## config.mk

```make
export PLATFORM = ihp-sg13g2
export DESIGN_NAME = param_stream_ctrl
export DESIGN_NICKNAME = d
export VERILOG_FILES = /design/src/rtl/param_stream_pkg.sv /design/src/rtl/param_stream_fifo.sv /design/src/rtl/param_stream_ctrl.sv
export SDC_FILE = /design/constraint.sdc
export NUM_CORES = 1
export LEC_CHECK = 0
export ABC_AREA = 1
export BUFFER_PORTS_ARGS = -buffer_cell sg13g2_buf_2
export CORE_AREA = 20 20 215 218
export CTS_BUF_LIST = sg13g2_buf_16
export DETAILED_ROUTE_END_ITERATION = 8
export DIE_AREA = 0 0 235 238
export PLACE_DENSITY = 0.45
export SLEW_MARGIN = 20
export SYNTH_ARGS = -nofsm -noshare
export SYNTH_HDL_FRONTEND = slang
export SYNTH_SLANG_ARGS = --single-unit
export TNS_END_PERCENT = 100
```

## constraint.sdc

```tcl
create_clock -name clk -period 1.5 [get_ports clk]
set_input_delay 0.075 -clock clk [delete_from_list [all_inputs] [get_ports clk]]
set_output_delay 0.075 -clock clk [all_outputs]
set_load 0.02 [all_outputs]
```

## src/rtl/param_stream_pkg.sv

```systemverilog
// Shared definitions for the parameter-ROM stream sequencer.
package param_stream_pkg;

  // FSM encoding kept as plain constants so older tools and netlists see fixed codes.
  typedef logic [1:0] state_t;
  localparam state_t ST_IDLE  = 2'd0;
  localparam state_t ST_RUN   = 2'd1;
  localparam state_t ST_DRAIN = 2'd2;
  localparam state_t ST_FIN   = 2'd3;

  // Width needed to hold a count from 0 to depth inclusive.
  function automatic int count_width(input int depth);
    return $clog2(depth + 1);
  endfunction

endpackage

```

## src/rtl/param_stream_fifo.sv

```systemverilog
// First-word-fall-through FIFO with registered storage and an occupancy count.
module param_stream_fifo
  import param_stream_pkg::*;
#(
  parameter int WIDTH = 17,
  parameter int DEPTH = 4
) (
  input  logic                          clk,
  input  logic                          rst,
  input  logic                          push,
  input  logic [WIDTH-1:0]              push_data,
  input  logic                          pop,
  output logic [WIDTH-1:0]              head_data,
  output logic                          head_valid,
  output logic [count_width(DEPTH)-1:0] count
);

  localparam int CW = count_width(DEPTH);
  localparam int PW = (DEPTH > 1) ? $clog2(DEPTH) : 1;

  logic [WIDTH-1:0] mem_q [DEPTH];
  logic [PW-1:0]    wr_ptr_q, wr_ptr_d;
  logic [PW-1:0]    rd_ptr_q, rd_ptr_d;
  logic [CW-1:0]    count_q, count_d;

  // Pointers wrap explicitly so DEPTH need not be a power of two.
  function automatic logic [PW-1:0] ptr_inc(input logic [PW-1:0] p);
    return (p == PW'(DEPTH - 1)) ? '0 : p + PW'(1);
  endfunction

  // Next pointers and occupancy from this cycle's push/pop.
  always_comb begin
    // NOTE: every variable gets a default first so no path can infer a latch.
    wr_ptr_d = wr_ptr_q;
    rd_ptr_d = rd_ptr_q;
    count_d  = count_q;
    if (push) wr_ptr_d = ptr_inc(wr_ptr_q);
    if (pop)  rd_ptr_d = ptr_inc(rd_ptr_q);
    case ({push, pop})
      2'b10:   count_d = count_q + CW'(1);
      2'b01:   count_d = count_q - CW'(1);
      default: count_d = count_q;
    endcase
  end

  // Control flops with synchronous reset.
  always_ff @(posedge clk) begin
    // NOTE: non-blocking assignments so every flop samples pre-edge values.
    if (rst) begin
      wr_ptr_q <= '0;
      rd_ptr_q <= '0;
      count_q  <= '0;
    end else begin
      wr_ptr_q <= wr_ptr_d;
      rd_ptr_q <= rd_ptr_d;
      count_q  <= count_d;
    end
  end

  // Payload storage write.
  always_ff @(posedge clk) begin
    // NOTE: the data array is not reset; head_valid derives from count_q and masks stale words.
    if (push) mem_q[wr_ptr_q] <= push_data;
  end

  assign head_data  = mem_q[rd_ptr_q];
  assign head_valid = (count_q != '0);
  assign count      = count_q;

endmodule

```

## src/rtl/param_stream_ctrl.sv

```systemverilog
// Sequences reads of a parameter ROM and delivers them as a lossless valid/ready stream.
module param_stream_ctrl
  import param_stream_pkg::*;
#(
  parameter int PRECISION    = 16,
  parameter int PARALLELISM  = 1,
  parameter int OUT_DEPTH    = 32,
  parameter int ROM_LATENCY  = 2,
  parameter int FIFO_DEPTH   = 4,
  parameter int REPEAT_WIDTH = 8,
  parameter int ADDR_WIDTH   = $clog2(OUT_DEPTH) + 1
) (
  input  logic                             clk,
  input  logic                             rst,
  input  logic                             start,
  input  logic [REPEAT_WIDTH-1:0]          cfg_repeat,
  output logic                             busy,
  output logic                             done,
  output logic [ADDR_WIDTH-1:0]            rom_addr,
  output logic                             rom_ce,
  input  logic [PRECISION*PARALLELISM-1:0] rom_q,
  output logic [PRECISION-1:0]             data_out [PARALLELISM],
  output logic                             data_out_valid,
  input  logic                             data_out_ready,
  output logic                             data_out_last
);

  localparam int DW  = PRECISION * PARALLELISM;
  localparam int CW  = count_width(FIFO_DEPTH);
  localparam int IFW = count_width(ROM_LATENCY);

  typedef struct packed {
    logic          last;
    logic [DW-1:0] data;
  } entry_t;

  state_t                  state_q, state_d;
  logic [ADDR_WIDTH-1:0]   addr_q, addr_d;
  logic [REPEAT_WIDTH-1:0] pass_q, pass_d;
  logic [REPEAT_WIDTH-1:0] rep_q, rep_d;
  logic [ROM_LATENCY-1:0]  slot_q, slot_d;
  logic [ROM_LATENCY-1:0]  slot_last_q, slot_last_d;

  logic [IFW-1:0] inflight;
  logic [CW-1:0]  fifo_count;
  logic           pop, push, issue, issue_last, credit_ok;
  entry_t         push_entry, head_entry;

  // Reads issued but not yet returned by the ROM.
  always_comb begin
    inflight = '0;
    for (int i = 0; i < ROM_LATENCY; i++) inflight = inflight + IFW'(slot_q[i]);
  end

  // A read may issue only if its word is guaranteed a FIFO slot on return.
  assign pop        = data_out_valid & data_out_ready;
  assign credit_ok  = (32'(fifo_count) + 32'(inflight) - 32'(pop)) < 32'(FIFO_DEPTH);
  assign issue      = (state_q == ST_RUN) && credit_ok;
  assign issue_last = issue && (addr_q == ADDR_WIDTH'(OUT_DEPTH - 1));

  // The slot exiting the tracker marks rom_q as valid this cycle.
  assign push            = slot_q[ROM_LATENCY-1];
  assign push_entry.last = slot_last_q[ROM_LATENCY-1];
  assign push_entry.data = rom_q;

  // FSM, address/pass counters and the issue-slot tracker.
  always_comb begin
    state_d     = state_q;
    addr_d      = addr_q;
    pass_d      = pass_q;
    rep_d       = rep_q;
    slot_d      = ROM_LATENCY'({slot_q, issue});
    slot_last_d = ROM_LATENCY'({slot_last_q, issue_last});
    case (state_q)
      ST_IDLE: begin
        if (start) begin
          rep_d   = cfg_repeat;
          addr_d  = '0;
          pass_d  = '0;
          state_d = (cfg_repeat == '0) ? ST_FIN : ST_RUN;
        end
      end
      ST_RUN: begin
        if (issue) begin
          if (addr_q == ADDR_WIDTH'(OUT_DEPTH - 1)) begin
            addr_d = '0;
            if (pass_q == rep_q - REPEAT_WIDTH'(1)) state_d = ST_DRAIN;
            else                                    pass_d  = pass_q + REPEAT_WIDTH'(1);
          end else begin
            addr_d = addr_q + ADDR_WIDTH'(1);
          end
        end
      end
      ST_DRAIN: begin
        // Finish once nothing is in flight and the final buffered beat leaves this cycle.
        if ((inflight == '0) && (32'(fifo_count) == 32'(pop))) state_d = ST_FIN;
      end
      default: state_d = ST_IDLE;
    endcase
  end

  // Sequencer flops with synchronous reset; a reset abandons any job in progress.
  always_ff @(posedge clk) begin
    if (rst) begin
      state_q     <= ST_IDLE;
      addr_q      <= '0;
      pass_q      <= '0;
      rep_q       <= '0;
      slot_q      <= '0;
      slot_last_q <= '0;
    end else begin
      state_q     <= state_d;
      addr_q      <= addr_d;
      pass_q      <= pass_d;
      rep_q       <= rep_d;
      slot_q      <= slot_d;
      slot_last_q <= slot_last_d;
    end
  end

  param_stream_fifo #(
    .WIDTH($bits(entry_t)),
    .DEPTH(FIFO_DEPTH)
  ) u_fifo (
    .clk       (clk),
    .rst       (rst),
    .push      (push),
    .push_data (push_entry),
    .pop       (pop),
    .head_data (head_entry),
    .head_valid(data_out_valid),
    .count     (fifo_count)
  );

  // Unpack the head word into the element array.
  always_comb begin
    for (int j = 0; j < PARALLELISM; j++) data_out[j] = head_entry.data[PRECISION*j +: PRECISION];
  end

  assign data_out_last = data_out_valid & head_entry.last;
  assign busy          = (state_q != ST_IDLE);
  assign done          = (state_q == ST_FIN);
  assign rom_ce        = (state_q == ST_RUN) || (state_q == ST_DRAIN);
  assign rom_addr      = addr_q;

endmodule

```

==> results.json, run 1 <==
{
  "run_status": "complete, but fails checks",
  "violations_in_the_final_reports": "max-fanout violations",
  "power.ir.vdd_worst_v": 0.01151,
  "hold_depth": 2,
  "post-route-worst-setup-slack_ns": 0.1193,
  "slew-limit-headroom_pct": 84.68,
  "timing.critical_path.arrival_ns": 1.48,
  "nets": 845,
  "fp.coreArea_um2": 37480,
  "cp_cell_sequence": "nor2_2 > nand3_1 > nor2_2 > nand3_1 > nand2_1 > nand2_2 > nand2_2 > nor2b_2 > nand2_2 > nand2_2 > nand2_2 > nand2_2 > nand2_1 > nor2b_1",
  "cts_tree": "built",
  "worstMarginPinSlew_ns": 0.3841,
  "floorplan.initialDensity_pct": 25.03,
  "ant_nets": 0,
  "report.final.hold_viol_count": 0,
  "metal2_length_mm": 8.864,
  "ys_ff_latch": 105,
  "yosysUniqueCellTypes": 29,
  "drv_fanout": 1,
  "routed_wl_mm": 17.16,
  "worst_path_most_repeated_cell": "sg13g2_nand2_2",
  "detailroute.wirelength.metal4_um": 76,
  "endpoint_kind": "flip-flop",
  "cap_violations": 0,
  "hold_start": "rst",
  "place.port_buffers": 54,
  "drt_pre_antenna_iters": 4,
  "dominantRegCellSynth": "sg13g2_dfrbpq_1",
  "fillers": 2553,
  "worst_r2r_path_depth": 14,
  "portion_of_the_post_synthesis_area_used_by_sequential_elements_pct": 54.85,
  "cts_hold_buf": 0,
  "num_tap_cells": 0,
  "clk_latency_ns": 0.23,
  "grt_setup_unrepaired": "yes",
  "finish.utilization_pct": 30.92,
  "hold_class": "input port to flip-flop",
  "ys_warn_count": 1,
  "critical_path.startpoint_type": "flip-flop",
  "pwr_density_cell_nw_per_um2": 805.0,
  "fp-row-count": 51,
  "area.growth.synth_to_final_pct": 23.54,
  "antennaDiodeCount": 0,
  "design.die.area_um2": 55930,
  "crit-reg2reg-capture": "pass_q[1]$_SDFFE_PP0P_",
  "timing_max_transition_violations_final": 0,
  "grt_pass1_wl_mm": 27.20,
  "clk_transition_reported_paths_ns": 0.03,
  "clockBufferDepth": 2,
  "clock.fmax_ghz": 0.7243,
  "final_area_um2": 11590,
  "wl_metal3_mm": 8.217,
  "final_layout_size_suffix_gt1_share_pct": 12.65,
  "detail_route.vias_per_cell": 5.082,
  "remaining_design_rule_violation_count": 0,
  "hold_ws_ns": 0.07202,
  "grt_max_degree": 17,
  "wl_per_cell_um": 20.87,
  "whs_endpoint": "slot_last_q[1]$_SDFF_PP0_",
  "top_signal_layer_used": "Metal4",
  "post-route-period-util_pct": 92.05,
  "setup_cp_type": "flip-flop to flip-flop",
  "critical_path.reg2reg.startpoint": "rep_q[1]$_SDFFE_PP0P_",
  "synthesis.area_um2": 9379,
  "netlist_instances": 621,
  "slowest_stage": "sg13g2_dfrbpq_2",
  "timing.critical_path.fanout_max": 8,
  "globalRouteTotalUtil_pct": 4.233,
  "drt_iter0_drc": 120,
  "io-pin-count": 55,
  "placement.setup.worst_slack_ns": 0.05640,
  "floorplan.die.height_um": 238,
  "grt_antenna_before_repair": 0,
  "post_dp_hpwl_mm": 13.40,
  "htreeDepth": 4,
  "grt_overflow": 0,
  "critical_path_required_time_ns": 1.59,
  "ctsRootBufferMaster": "sg13g2_buf_16",
  "first_global_vias": 4405,
  "fin_skew_ns": 0.02031,
  "min_tclk_post_route_ns": 1.381,
  "total_leakage_power_nw": 1664,
  "synth.avg_cell_area_um2": 15.10,
  "detailed_place.area_um2": 10710,
  "vias": 4177,
  "die_x_um": 235,
  "cts_num_sinks": 105,
  "place.gp.congestion": 0.4952,
  "finalPower_mw": 9.327,
  "longest_individual_stage_delay_on_the_worst_path_ns": 0.20,
  "r2r_setup_slack_ns": 0.12,
  "timing.final.setup_violations": 0,
  "cts_made_buffers": 17
}
## layout by cell type (no fill, tap or decap), types with 4 or more instances in the layout
cell type / n
sg13g2_tiehi: 105
sg13g2_nor2_1: 39
sg13g2_nor3_1: 8
sg13g2_buf_2: 61
sg13g2_xnor2_1: 8
sg13g2_nand2_2: 8
sg13g2_nand4_1: 5
sg13g2_nand2_1: 135
sg13g2_nand2b_1: 5
sg13g2_inv_1: 67
sg13g2_nor2b_1: 10
sg13g2_a22oi_1: 18
sg13g2_buf_16: 17
sg13g2_dfrbpq_1: 103
sg13g2_nor4_1: 4
sg13g2_nand3_1: 20
sg13g2_nor2_2: 6
sg13g2_inv_2: 4
sg13g2_o21ai_1: 67
sg13g2_a21oi_1: 75
sg13g2_buf_1: 46
## layout make-up
| class | count | area, um2 | area share [%] |
|---|---|---|---|
| clock buffers | 17 | 771.1 | 6.655 |
| clock inverters | 7 | 38.10 | 0.3288 |
| inverters | 64 | 355.6 | 3.069 |
| multi-input cells | 417 | 3625 | 31.29 |
| flip-flops and latches | 105 | 5147 | 44.43 |
| tie cells | 105 | 762.0 | 6.577 |
| repair buffers | 107 | 887.2 | 7.657 |
## flip-flops by register name, summed over array words and instances, names as in the netlist, named ones only
| name | cells |
|---|---|
| pass_q | 8 |
| rep_q | 8 |
| rom_addr | 6 |
| slot_last_q | 2 |
| slot_q | 2 |
| state_q | 2 |
| u_fifo.count | 3 |
| u_fifo.mem_q | 68 |
| u_fifo.rd_ptr_q | 2 |
| u_fifo.wr_ptr_q | 2 |
## synthesized netlist by cell type, types with 3 or more instances
cell             instances  area [um2]
sg13g2_a21oi_1          75       680.4
sg13g2_nor2_2            5       54.43
sg13g2_nand3_1          20       181.4
sg13g2_nor2b_1          11       99.79
sg13g2_inv_2             3       21.77
sg13g2_buf_1            31       225.0
sg13g2_inv_1            61       332.0
sg13g2_xnor2_1           8       116.1
sg13g2_a22oi_1          18       195.3
sg13g2_dfrbpq_1        105        5144
sg13g2_nand2b_1          6       54.43
sg13g2_nand2_1         138        1002
sg13g2_nor2_1           40       290.3
sg13g2_nand4_1           5       54.43
sg13g2_nand2_2           5       54.43
sg13g2_o21ai_1          67       607.8
sg13g2_nor4_1            4       43.55
sg13g2_nor3_1            8       72.58
## where the power goes
| group | internal (mW) | switching [mW] | total (mW) |
|---|---|---|---|
| combinational | 0.827 | 1.30 | 2.13 |
| clock | 1.65 | 0.837 | 2.49 |
| sequential | 4.48 | 0.228 | 4.71 |
| total | 6.96 | 2.37 | 9.33 |
## worst max path at each step
stage | endpoint | start | depth (start not counted)
finish | pass_q[1]$_SDFFE_PP0P_ | rep_q[1]$_SDFFE_PP0P_ | 14
global route | pass_q[7]$_SDFFE_PP0P_ | rep_q[1]$_SDFFE_PP0P_ | 13
detailed placement | pass_q[5]$_SDFFE_PP0P_ | rep_q[0]$_SDFFE_PP0P_ | 14
floorplan | pass_q[0]$_SDFFE_PP0P_ | rep_q[0]$_SDFFE_PP0P_ | 12
CTS | pass_q[7]$_SDFFE_PP0P_ | rep_q[0]$_SDFFE_PP0P_ | 13
global placement | pass_q[6]$_SDFFE_PP0P_ | rep_q[0]$_SDFFE_PP0P_ | 13
## routing by layer
metal / vias to the layer above / track usage (%)
Metal5: - / 0
Metal1: 2406 / -
Metal4: 0 / 0
Metal3: 12 / 7.535
Metal2: 1759 / 9.565
## timing repair
action                                 4_1_cts  5_1_grt
setup buffers                                0        5
endpoints found under the hold margin        0        0
setup endpoints to repair                    0        9
resized for setup                            0       12
## critical path, delay by kind of cell, from the launching register on
kind / cells / cell delay [ns]
and+or+nand+nor: 14 / 1.08
DFF: 1 / 0.20
## kinds of logic (layout without fill, tap and decap cells)
kind of cell	count (synthesis)	count (layout)	synth area share, %
simple gates	246	246	20.90
compound gates	162	162	16.11
flops	105	105	54.85
buf+inv	98	195	6.675
xor+xnor	9	9	1.393
other cells	1	105	0.07739
## stage by stage
| step | setup TNS, ns | instances |
|---|---|---|
| after floorplan | 0 | 725 |
| after global placement | 0 | 793 |
| after detailed placement | 0 | 793 |
| after CTS | 0 | 817 |
| after global routing | -0.08102 | 822 |
| final | 0 | 822 |
(Power assumes the default switching activity.)
==> inputs of run 2 (changes only) <==
clock period = 1.7 ns   (was 1.5 ns; I/O delays follow)
==> results.json, run 2 (synthesized netlist as in run 1, its figures left out) <==
{
  "fillers": 2543,
  "hold_depth": 2,
  "hold_ws_ns": 0.07781,
  "hold_start": "rst",
  "fp.coreArea_um2": 37480,
  "clockBufferDepth": 2,
  "htreeDepth": 4,
  "place.gp.congestion": 0.4960,
  "drt_iter0_drc": 114,
  "fp-row-count": 51,
  "largest_register_ff_count": 68,
  "timing_max_transition_violations_final": 0,
  "timing.critical_path.arrival_ns": 1.55,
  "critical_path_required_time_ns": 1.80,
  "post-route-worst-setup-slack_ns": 0.2521,
  "grt_overflow": 0,
  "post_cts_setup_repair_bufs": 0,
  "slew-limit-headroom_pct": 85.62,
  "detailed_place.area_um2": 10720,
  "drv_fanout": 1,
  "min_tclk_post_route_ns": 1.448,
  "violations_in_the_final_reports": "max-fanout violations",
  "timing.critical_path.fanout_max": 6,
  "floorplan.die.height_um": 238,
  "grt_max_degree": 17,
  "antennaDiodeCount": 0,
  "worstMarginPinSlew_ns": 0.3606,
  "nets": 838,
  "num_tap_cells": 0,
  "vias": 4207,
  "clk_transition_reported_paths_ns": 0.03,
  "pwr_density_cell_nw_per_um2": 708.7,
  "final_layout_size_suffix_gt1_share_pct": 11.78,
  "whs_endpoint": "u_fifo.count[1]$_SDFFE_PP0P_",
  "area.growth.synth_to_final_pct": 22.89,
  "cts_made_buffers": 17,
  "cts_tree": "built",
  "finish.utilization_pct": 30.75,
  "clock.fmax_ghz": 0.6907,
  "ctsRootBufferMaster": "sg13g2_buf_16",
  "dpl.cell_count": 791,
  "floorplan.initialDensity_pct": 25.03,
  "finalPower_mw": 8.168,
  "remaining_design_rule_violation_count": 0,
  "die_x_um": 235,
  "crit-reg2reg-capture": "pass_q[3]$_SDFFE_PP0P_",
  "final_area_um2": 11530,
  "critical_path.reg2reg.startpoint": "u_fifo.count[1]$_SDFFE_PP0P_",
  "final_cells": 815,
  "grt_setup_unrepaired": "no",
  "layout.cells.most_common": "sg13g2_nand2_1",
  "layout.cells.most_common_list": "sg13g2_nand2_1 (138), sg13g2_dfrbpq_1 (105), sg13g2_tiehi (105)",
  "globalRouteTotalUtil_pct": 4.192,
  "first_global_vias": 4428,
  "biggest_registers_after_layout": "u_fifo.mem_q x68, pass_q x8, rep_q x8",
  "grt_pass1_wl_mm": 27.15,
  "drt_pre_antenna_iters": 4,
  "cts_hold_buf": 0,
  "placement.setup.worst_slack_ns": 0.2216,
  "power.ir.vdd_worst_v": 0.01427,
  "critical_path.startpoint_type": "flip-flop",
  "final.setup.tns_ns": 0,
  "worst_r2r_path_depth": 11,
  "post-route-period-util_pct": 85.17,
  "fin_skew_ns": 0.006075,
  "setup_cp_type": "flip-flop to flip-flop",
  "wl_per_cell_um": 21.00,
  "design.die.area_um2": 55930,
  "cap_violations": 0,
  "worst_setup_path_startpoint": "u_fifo.count[1]$_SDFFE_PP0P_",
  "hold_class": "input port to flip-flop",
  "cts_num_sinks": 105,
  "total_leakage_power_nw": 1670,
  "endpoint_kind": "flip-flop",
  "ant_nets": 0,
  "timing.final.setup_violations": 0,
  "report.final.hold_viol_count": 0,
  "run_status": "complete, but fails checks",
  "top_register": "u_fifo.mem_q",
  "io-pin-count": 55,
  "r2r_setup_slack_ns": 0.25,
  "post_dp_hpwl_mm": 13.36,
  "routed_wl_mm": 17.12,
  "clk_latency_ns": 0.22,
  "grt_antenna_before_repair": 0,
  "post_cts_resize_count": 0,
  "detail_route.vias_per_cell": 5.162,
  "place.port_buffers": 54
}
run 2: changes by cell type in the layout (fill, tap and decap cells not counted), moves of 2 or more:
cell and change:
sg13g2_nand2_1 +3, sg13g2_dfrbpq_1 +2, sg13g2_buf_1 -8, sg13g2_buf_4 +3, sg13g2_nand2_2 -3, sg13g2_dfrbpq_2 -2, sg13g2_buf_2 -2
run 2: worst max-delay path, stage by stage, from the launching register on:
cell             delay [ns]
sg13g2_dfrbpq_1        0.21
sg13g2_nor2_2          0.08
sg13g2_a21oi_2         0.10
sg13g2_inv_1           0.07
sg13g2_o21ai_1         0.12
sg13g2_nand2_2         0.10
sg13g2_nor3_1          0.13
sg13g2_nand2b_1        0.18
sg13g2_buf_1           0.17
sg13g2_nand3_1         0.10
sg13g2_nand2_1         0.05
sg13g2_nor2b_1         0.03
run 2: worst max-delay path by stage:
stage / cells past startpoint / end
6_report: 11 / pass_q[3]$_SDFFE_PP0P_
5_1_grt: 11 / pass_q[5]$_SDFFE_PP0P_
4_1_cts: 11 / pass_q[5]$_SDFFE_PP0P_
3_5_place_dp: 11 / pass_q[5]$_SDFFE_PP0P_
3_3_place_gp: 11 / pass_q[1]$_SDFFE_PP0P_
2_1_floorplan: 12 / pass_q[0]$_SDFFE_PP0P_
run 2: power by group:
| group | total (mW) | switching [mW] | internal [mW] |
|---|---|---|---|
| Clock | 2.18 | 0.728 | 1.46 |
| Sequential | 4.14 | 0.185 | 3.95 |
| Combinational | 1.85 | 1.14 | 0.702 |
run 2: layout make-up:
| class | instances | area, um2 | area share [%] |
|---|---|---|---|
| multi-input combinational | 417 | 3602 | 31.25 |
| clock buffer | 17 | 771.1 | 6.691 |
| inverter | 64 | 353.8 | 3.070 |
| clock inverter | 7 | 38.10 | 0.3306 |
| timing repair buffer | 100 | 854.6 | 7.415 |
| tie | 105 | 762.0 | 6.612 |
| sequential | 105 | 5144 | 44.63 |
run 2: routing by layer:
layer   track usage, %  routed length [um]
Metal2           9.111                8660
Metal3           7.750                8334
Metal4               0                  76
Metal5               0                  43
==> inputs of run 3 (changes only) <==
CORE_AREA = 25 25 222 225   (was 20 20 215 218)
DIE_AREA = 0 0 247 250   (was 0 0 235 238)
SYNTH_HIERARCHICAL = 1   (was unset)
==> results.json, run 3 <==
{
  "timing.critical_path.arrival_ns": 1.53,
  "first_global_vias": 4391,
  "metal2_length_mm": 9.207,
  "hold_ws_ns": 0.09345,
  "fillers": 2632,
  "critical_path.reg2reg.startpoint": "rep_q[1]$_SDFFE_PP0P_",
  "grt_antenna_before_repair": 0,
  "vias": 4282,
  "synthesis.area_um2": 9598,
  "multiInputGateArea_um2": 3734,
  "finish.utilization_pct": 30.38,
  "grt_overflow": 0,
  "ant_nets": 0,
  "floorplan.die.height_um": 250,
  "dominantRegCellSynth": "sg13g2_dfrbpq_1",
  "whs_endpoint": "rep_q[2]$_SDFFE_PP0P_",
  "cp_cell_sequence": "nor2_2 > nand3_1 > nor2_2 > nand2_1 > nand2_1 > xnor2_1 > nor2_1 > nand3_1 > buf_1 > buf_1 > nand3_1 > nand2_1 > nor2_2",
  "place.port_buffers": 54,
  "final.setup.tns_ns": 0,
  "final_cells": 842,
  "remaining_design_rule_violation_count": 0,
  "pwr_density_cell_nw_per_um2": 709.9,
  "die_x_um": 247,
  "dpl.cell_count": 817,
  "crit_family": "simple AND/OR/NAND/NOR gates",
  "path_buf_inv": 2,
  "biggest_registers_after_layout": "u_fifo/mem_q x68, pass_q x8, rep_q x8",
  "fp-row-count": 52,
  "endpoint_kind": "flip-flop",
  "switchingPower_mw": 2.222,
  "seq_power_share_pct": 49.3,
  "largest_register_ff_count": 68,
  "floorplan.initialDensity_pct": 24.87,
  "drv_fanout": 1,
  "power.internal_mw": 6.100,
  "r2r_setup_slack_ns": 0.26,
  "num_tap_cells": 0,
  "clk_transition_reported_paths_ns": 0.03,
  "setup_cp_type": "flip-flop to flip-flop",
  "layout.cells.most_common": "sg13g2_nand2_1",
  "io-pin-count": 55,
  "netlist_instances": 637,
  "post_cts_setup_repair_bufs": 0,
  "comb_power_share_pct": 24.2,
  "detailroute.wirelength.metal4_um": 105,
  "ys_ff_latch": 105,
  "timing_max_transition_violations_final": 0,
  "worstMarginPinSlew_ns": 0.2506,
  "layout.cells.most_common_list": "sg13g2_nand2_1 (144), sg13g2_tiehi (105), sg13g2_dfrbpq_1 (104)",
  "hold_start": "cfg_repeat[2]",
  "crit-reg2reg-capture": "pass_q[2]$_SDFFE_PP0P_",
  "synth_top_area_cell": "sg13g2_dfrbpq_1",
  "drt_pre_antenna_iters": 4,
  "wl_per_cell_um": 20.66,
  "yosysUniqueCellTypes": 29,
  "grt_pass1_wl_mm": 26.81,
  "timing.final.setup_violations": 0,
  "grt_max_degree": 17,
  "hold_depth": 3,
  "report.final.hold_viol_count": 0,
  "ys_warn_count": 4,
  "cts_tree": "built",
  "yosys.cell_count.top_type": "sg13g2_nand2_1",
  "worst_r2r_path_depth": 13,
  "post-route-period-util_pct": 84.87,
  "drt_iter0_drc": 142,
  "timing.critical_path.fanout_max": 8,
  "portion_of_the_post_synthesis_area_used_by_sequential_elements_pct": 53.60,
  "run_status": "complete, but fails checks",
  "min_tclk_post_route_ns": 1.443,
  "synth_top_cells_by_area": "sg13g2_dfrbpq_1 (54%), sg13g2_nand2_1 (11%), sg13g2_a21oi_1 (7.4%)",
  "design.die.area_um2": 61750,
  "final_layout_size_suffix_gt1_share_pct": 12.35,
  "longest_individual_stage_delay_on_the_worst_path_ns": 0.19,
  "cts_made_buffers": 17,
  "grt_setup_unrepaired": "no",
  "wl_metal3_mm": 8.081,
  "cap_violations": 0,
  "synth_top_area_share_pct": 53.60,
  "top_signal_layer_used": "Metal4",
  "antennaDiodeCount": 0,
  "area.growth.synth_to_final_pct": 22.16,
  "clk_latency_ns": 0.23,
  "place.gp.congestion": 0.4934,
  "seqCellArea_um2": 5146,
  "sw_frac_of_total_pct": 26.69,
  "total_leakage_power_nw": 1726,
  "globalRouteTotalUtil_pct": 3.819,
  "htreeDepth": 4,
  "fp.coreArea_um2": 38590,
  "slowest_stage": "sg13g2_dfrbpq_1",
  "critical_path.startpoint_type": "flip-flop",
  "hold_class": "input port to flip-flop",
  "worst-path-stages": 13,
  "power_frac_clock_pct": 26.5,
  "slew-limit-headroom_pct": 90.00,
  "fin_skew_ns": 0.03096,
  "cts_num_sinks": 105,
  "synth.avg_cell_area_um2": 15.07,
  "clockBufferDepth": 2,
  "violations_in_the_final_reports": "max-fanout violations",
  "nets": 865,
  "detail_route.vias_per_cell": 5.086,
  "clock.fmax_ghz": 0.6931,
  "critical_path_required_time_ns": 1.79,
  "top_register": "u_fifo/mem_q",
  "ctsRootBufferMaster": "sg13g2_buf_16",
  "routed_wl_mm": 17.39,
  "synthTopCellsByCount": "sg13g2_nand2_1 (144), sg13g2_dfrbpq_1 (105), sg13g2_a21oi_1 (78)",
  "post_dp_hpwl_mm": 13.58,
  "power.ir.vdd_worst_v": 0.02923
}
[run 3: cell count changes in the layout (fill, tap and decap cells not counted), sizes merged, moves of 4 or more]
| cell | change |
|---|---|
| nor2 | +16 |
| nor2b | -8 |
| inv | +6 |
| nand3 | +6 |
| buf | +5 |
| nand2 | +5 |
| nand2b | -4 |
[run 3: what timing repair did]
| item | in CTS | in global routing |
|---|---|---|
| hold buffers | 0 | 1 |
| endpoints found under the hold margin | 0 | 1 |
| gates resized for setup | 0 | 5 |
| endpoints found under the setup margin | 0 | 10 |
[run 3: metrics by stage]
stage / setup slack, ns / power [mW] / area, um2
floorplan: 0.2122 / 5.493 / 10350
global placement: 0.2176 / 6.190 / 10880
detailed placement: 0.1784 / 6.188 / 10880
CTS: 0.1419 / 8.437 / 11690
global route: 0.008551 / 8.831 / 11720
finish: 0.2573 / 8.323 / 11720
[run 3: worst max-delay path by stage]
stage                            startpoint                        to  slack, ns
5_1_grt            rom_addr[0]$_SDFFE_PP0P_    pass_q[0]$_SDFFE_PP0P_      0.009
4_1_cts        u_fifo/count[1]$_SDFFE_PP0P_    pass_q[0]$_SDFFE_PP0P_       0.14
3_5_place_dp   u_fifo/count[1]$_SDFFE_PP0P_    pass_q[0]$_SDFFE_PP0P_       0.18
6_report              rep_q[1]$_SDFFE_PP0P_    pass_q[2]$_SDFFE_PP0P_       0.26
2_1_floorplan  u_fifo/count[0]$_SDFFE_PP0P_  rom_addr[3]$_SDFFE_PP0P_       0.21
3_3_place_gp   u_fifo/count[1]$_SDFFE_PP0P_    pass_q[0]$_SDFFE_PP0P_       0.22
[run 3: cell type report]
cell class / instances / share of cell area [%]
Timing Repair Buffer: 106 / 7.521
Multi-Input combinational cell: 432 / 31.85
Sequential cell: 105 / 43.89
Clock inverter: 7 / 0.3250
Inverter: 70 / 3.343
Tie cell: 105 / 6.500
Clock buffer: 17 / 6.577
[run 3: cells by family after synthesis]
group | count (synthesis) | synth area share (%)
simple gates | 260 | 21.72
compound gates | 164 | 15.85
flops | 105 | 53.60
buf+inv | 98 | 7.467
xor+xnor | 8 | 1.210
other cells | 2 | 0.1512
[run 3: tightest hold or removal path: cells and delay by family]
| kind | cells | cell delay [ns] |
|---|---|---|
| AOI/OAI and AO/OA | 2 | 0.11 |
| buffers and inverters | 1 | 0.06 |
[run 3: layer usage]
metal | GRT usage [%] | vias to the layer above
Metal2 | 8.752 | 1792
Metal3 | 6.723 | 27
Metal4 | 0 | 0
Metal1 | - | 2463
Metal5 | 0 | -
[run 3: power groups by stage]
stage | Combinational, mW | Sequential (mW) | Clock, mW
floorplan | 1.43 | 4.07 | 0
global placement | 2.06 | 4.13 | 0
detailed placement | 2.05 | 4.13 | 0
CTS | 2.06 | 4.11 | 2.27
global route | 2.30 | 4.15 | 2.37
finish | 2.01 | 4.10 | 2.21
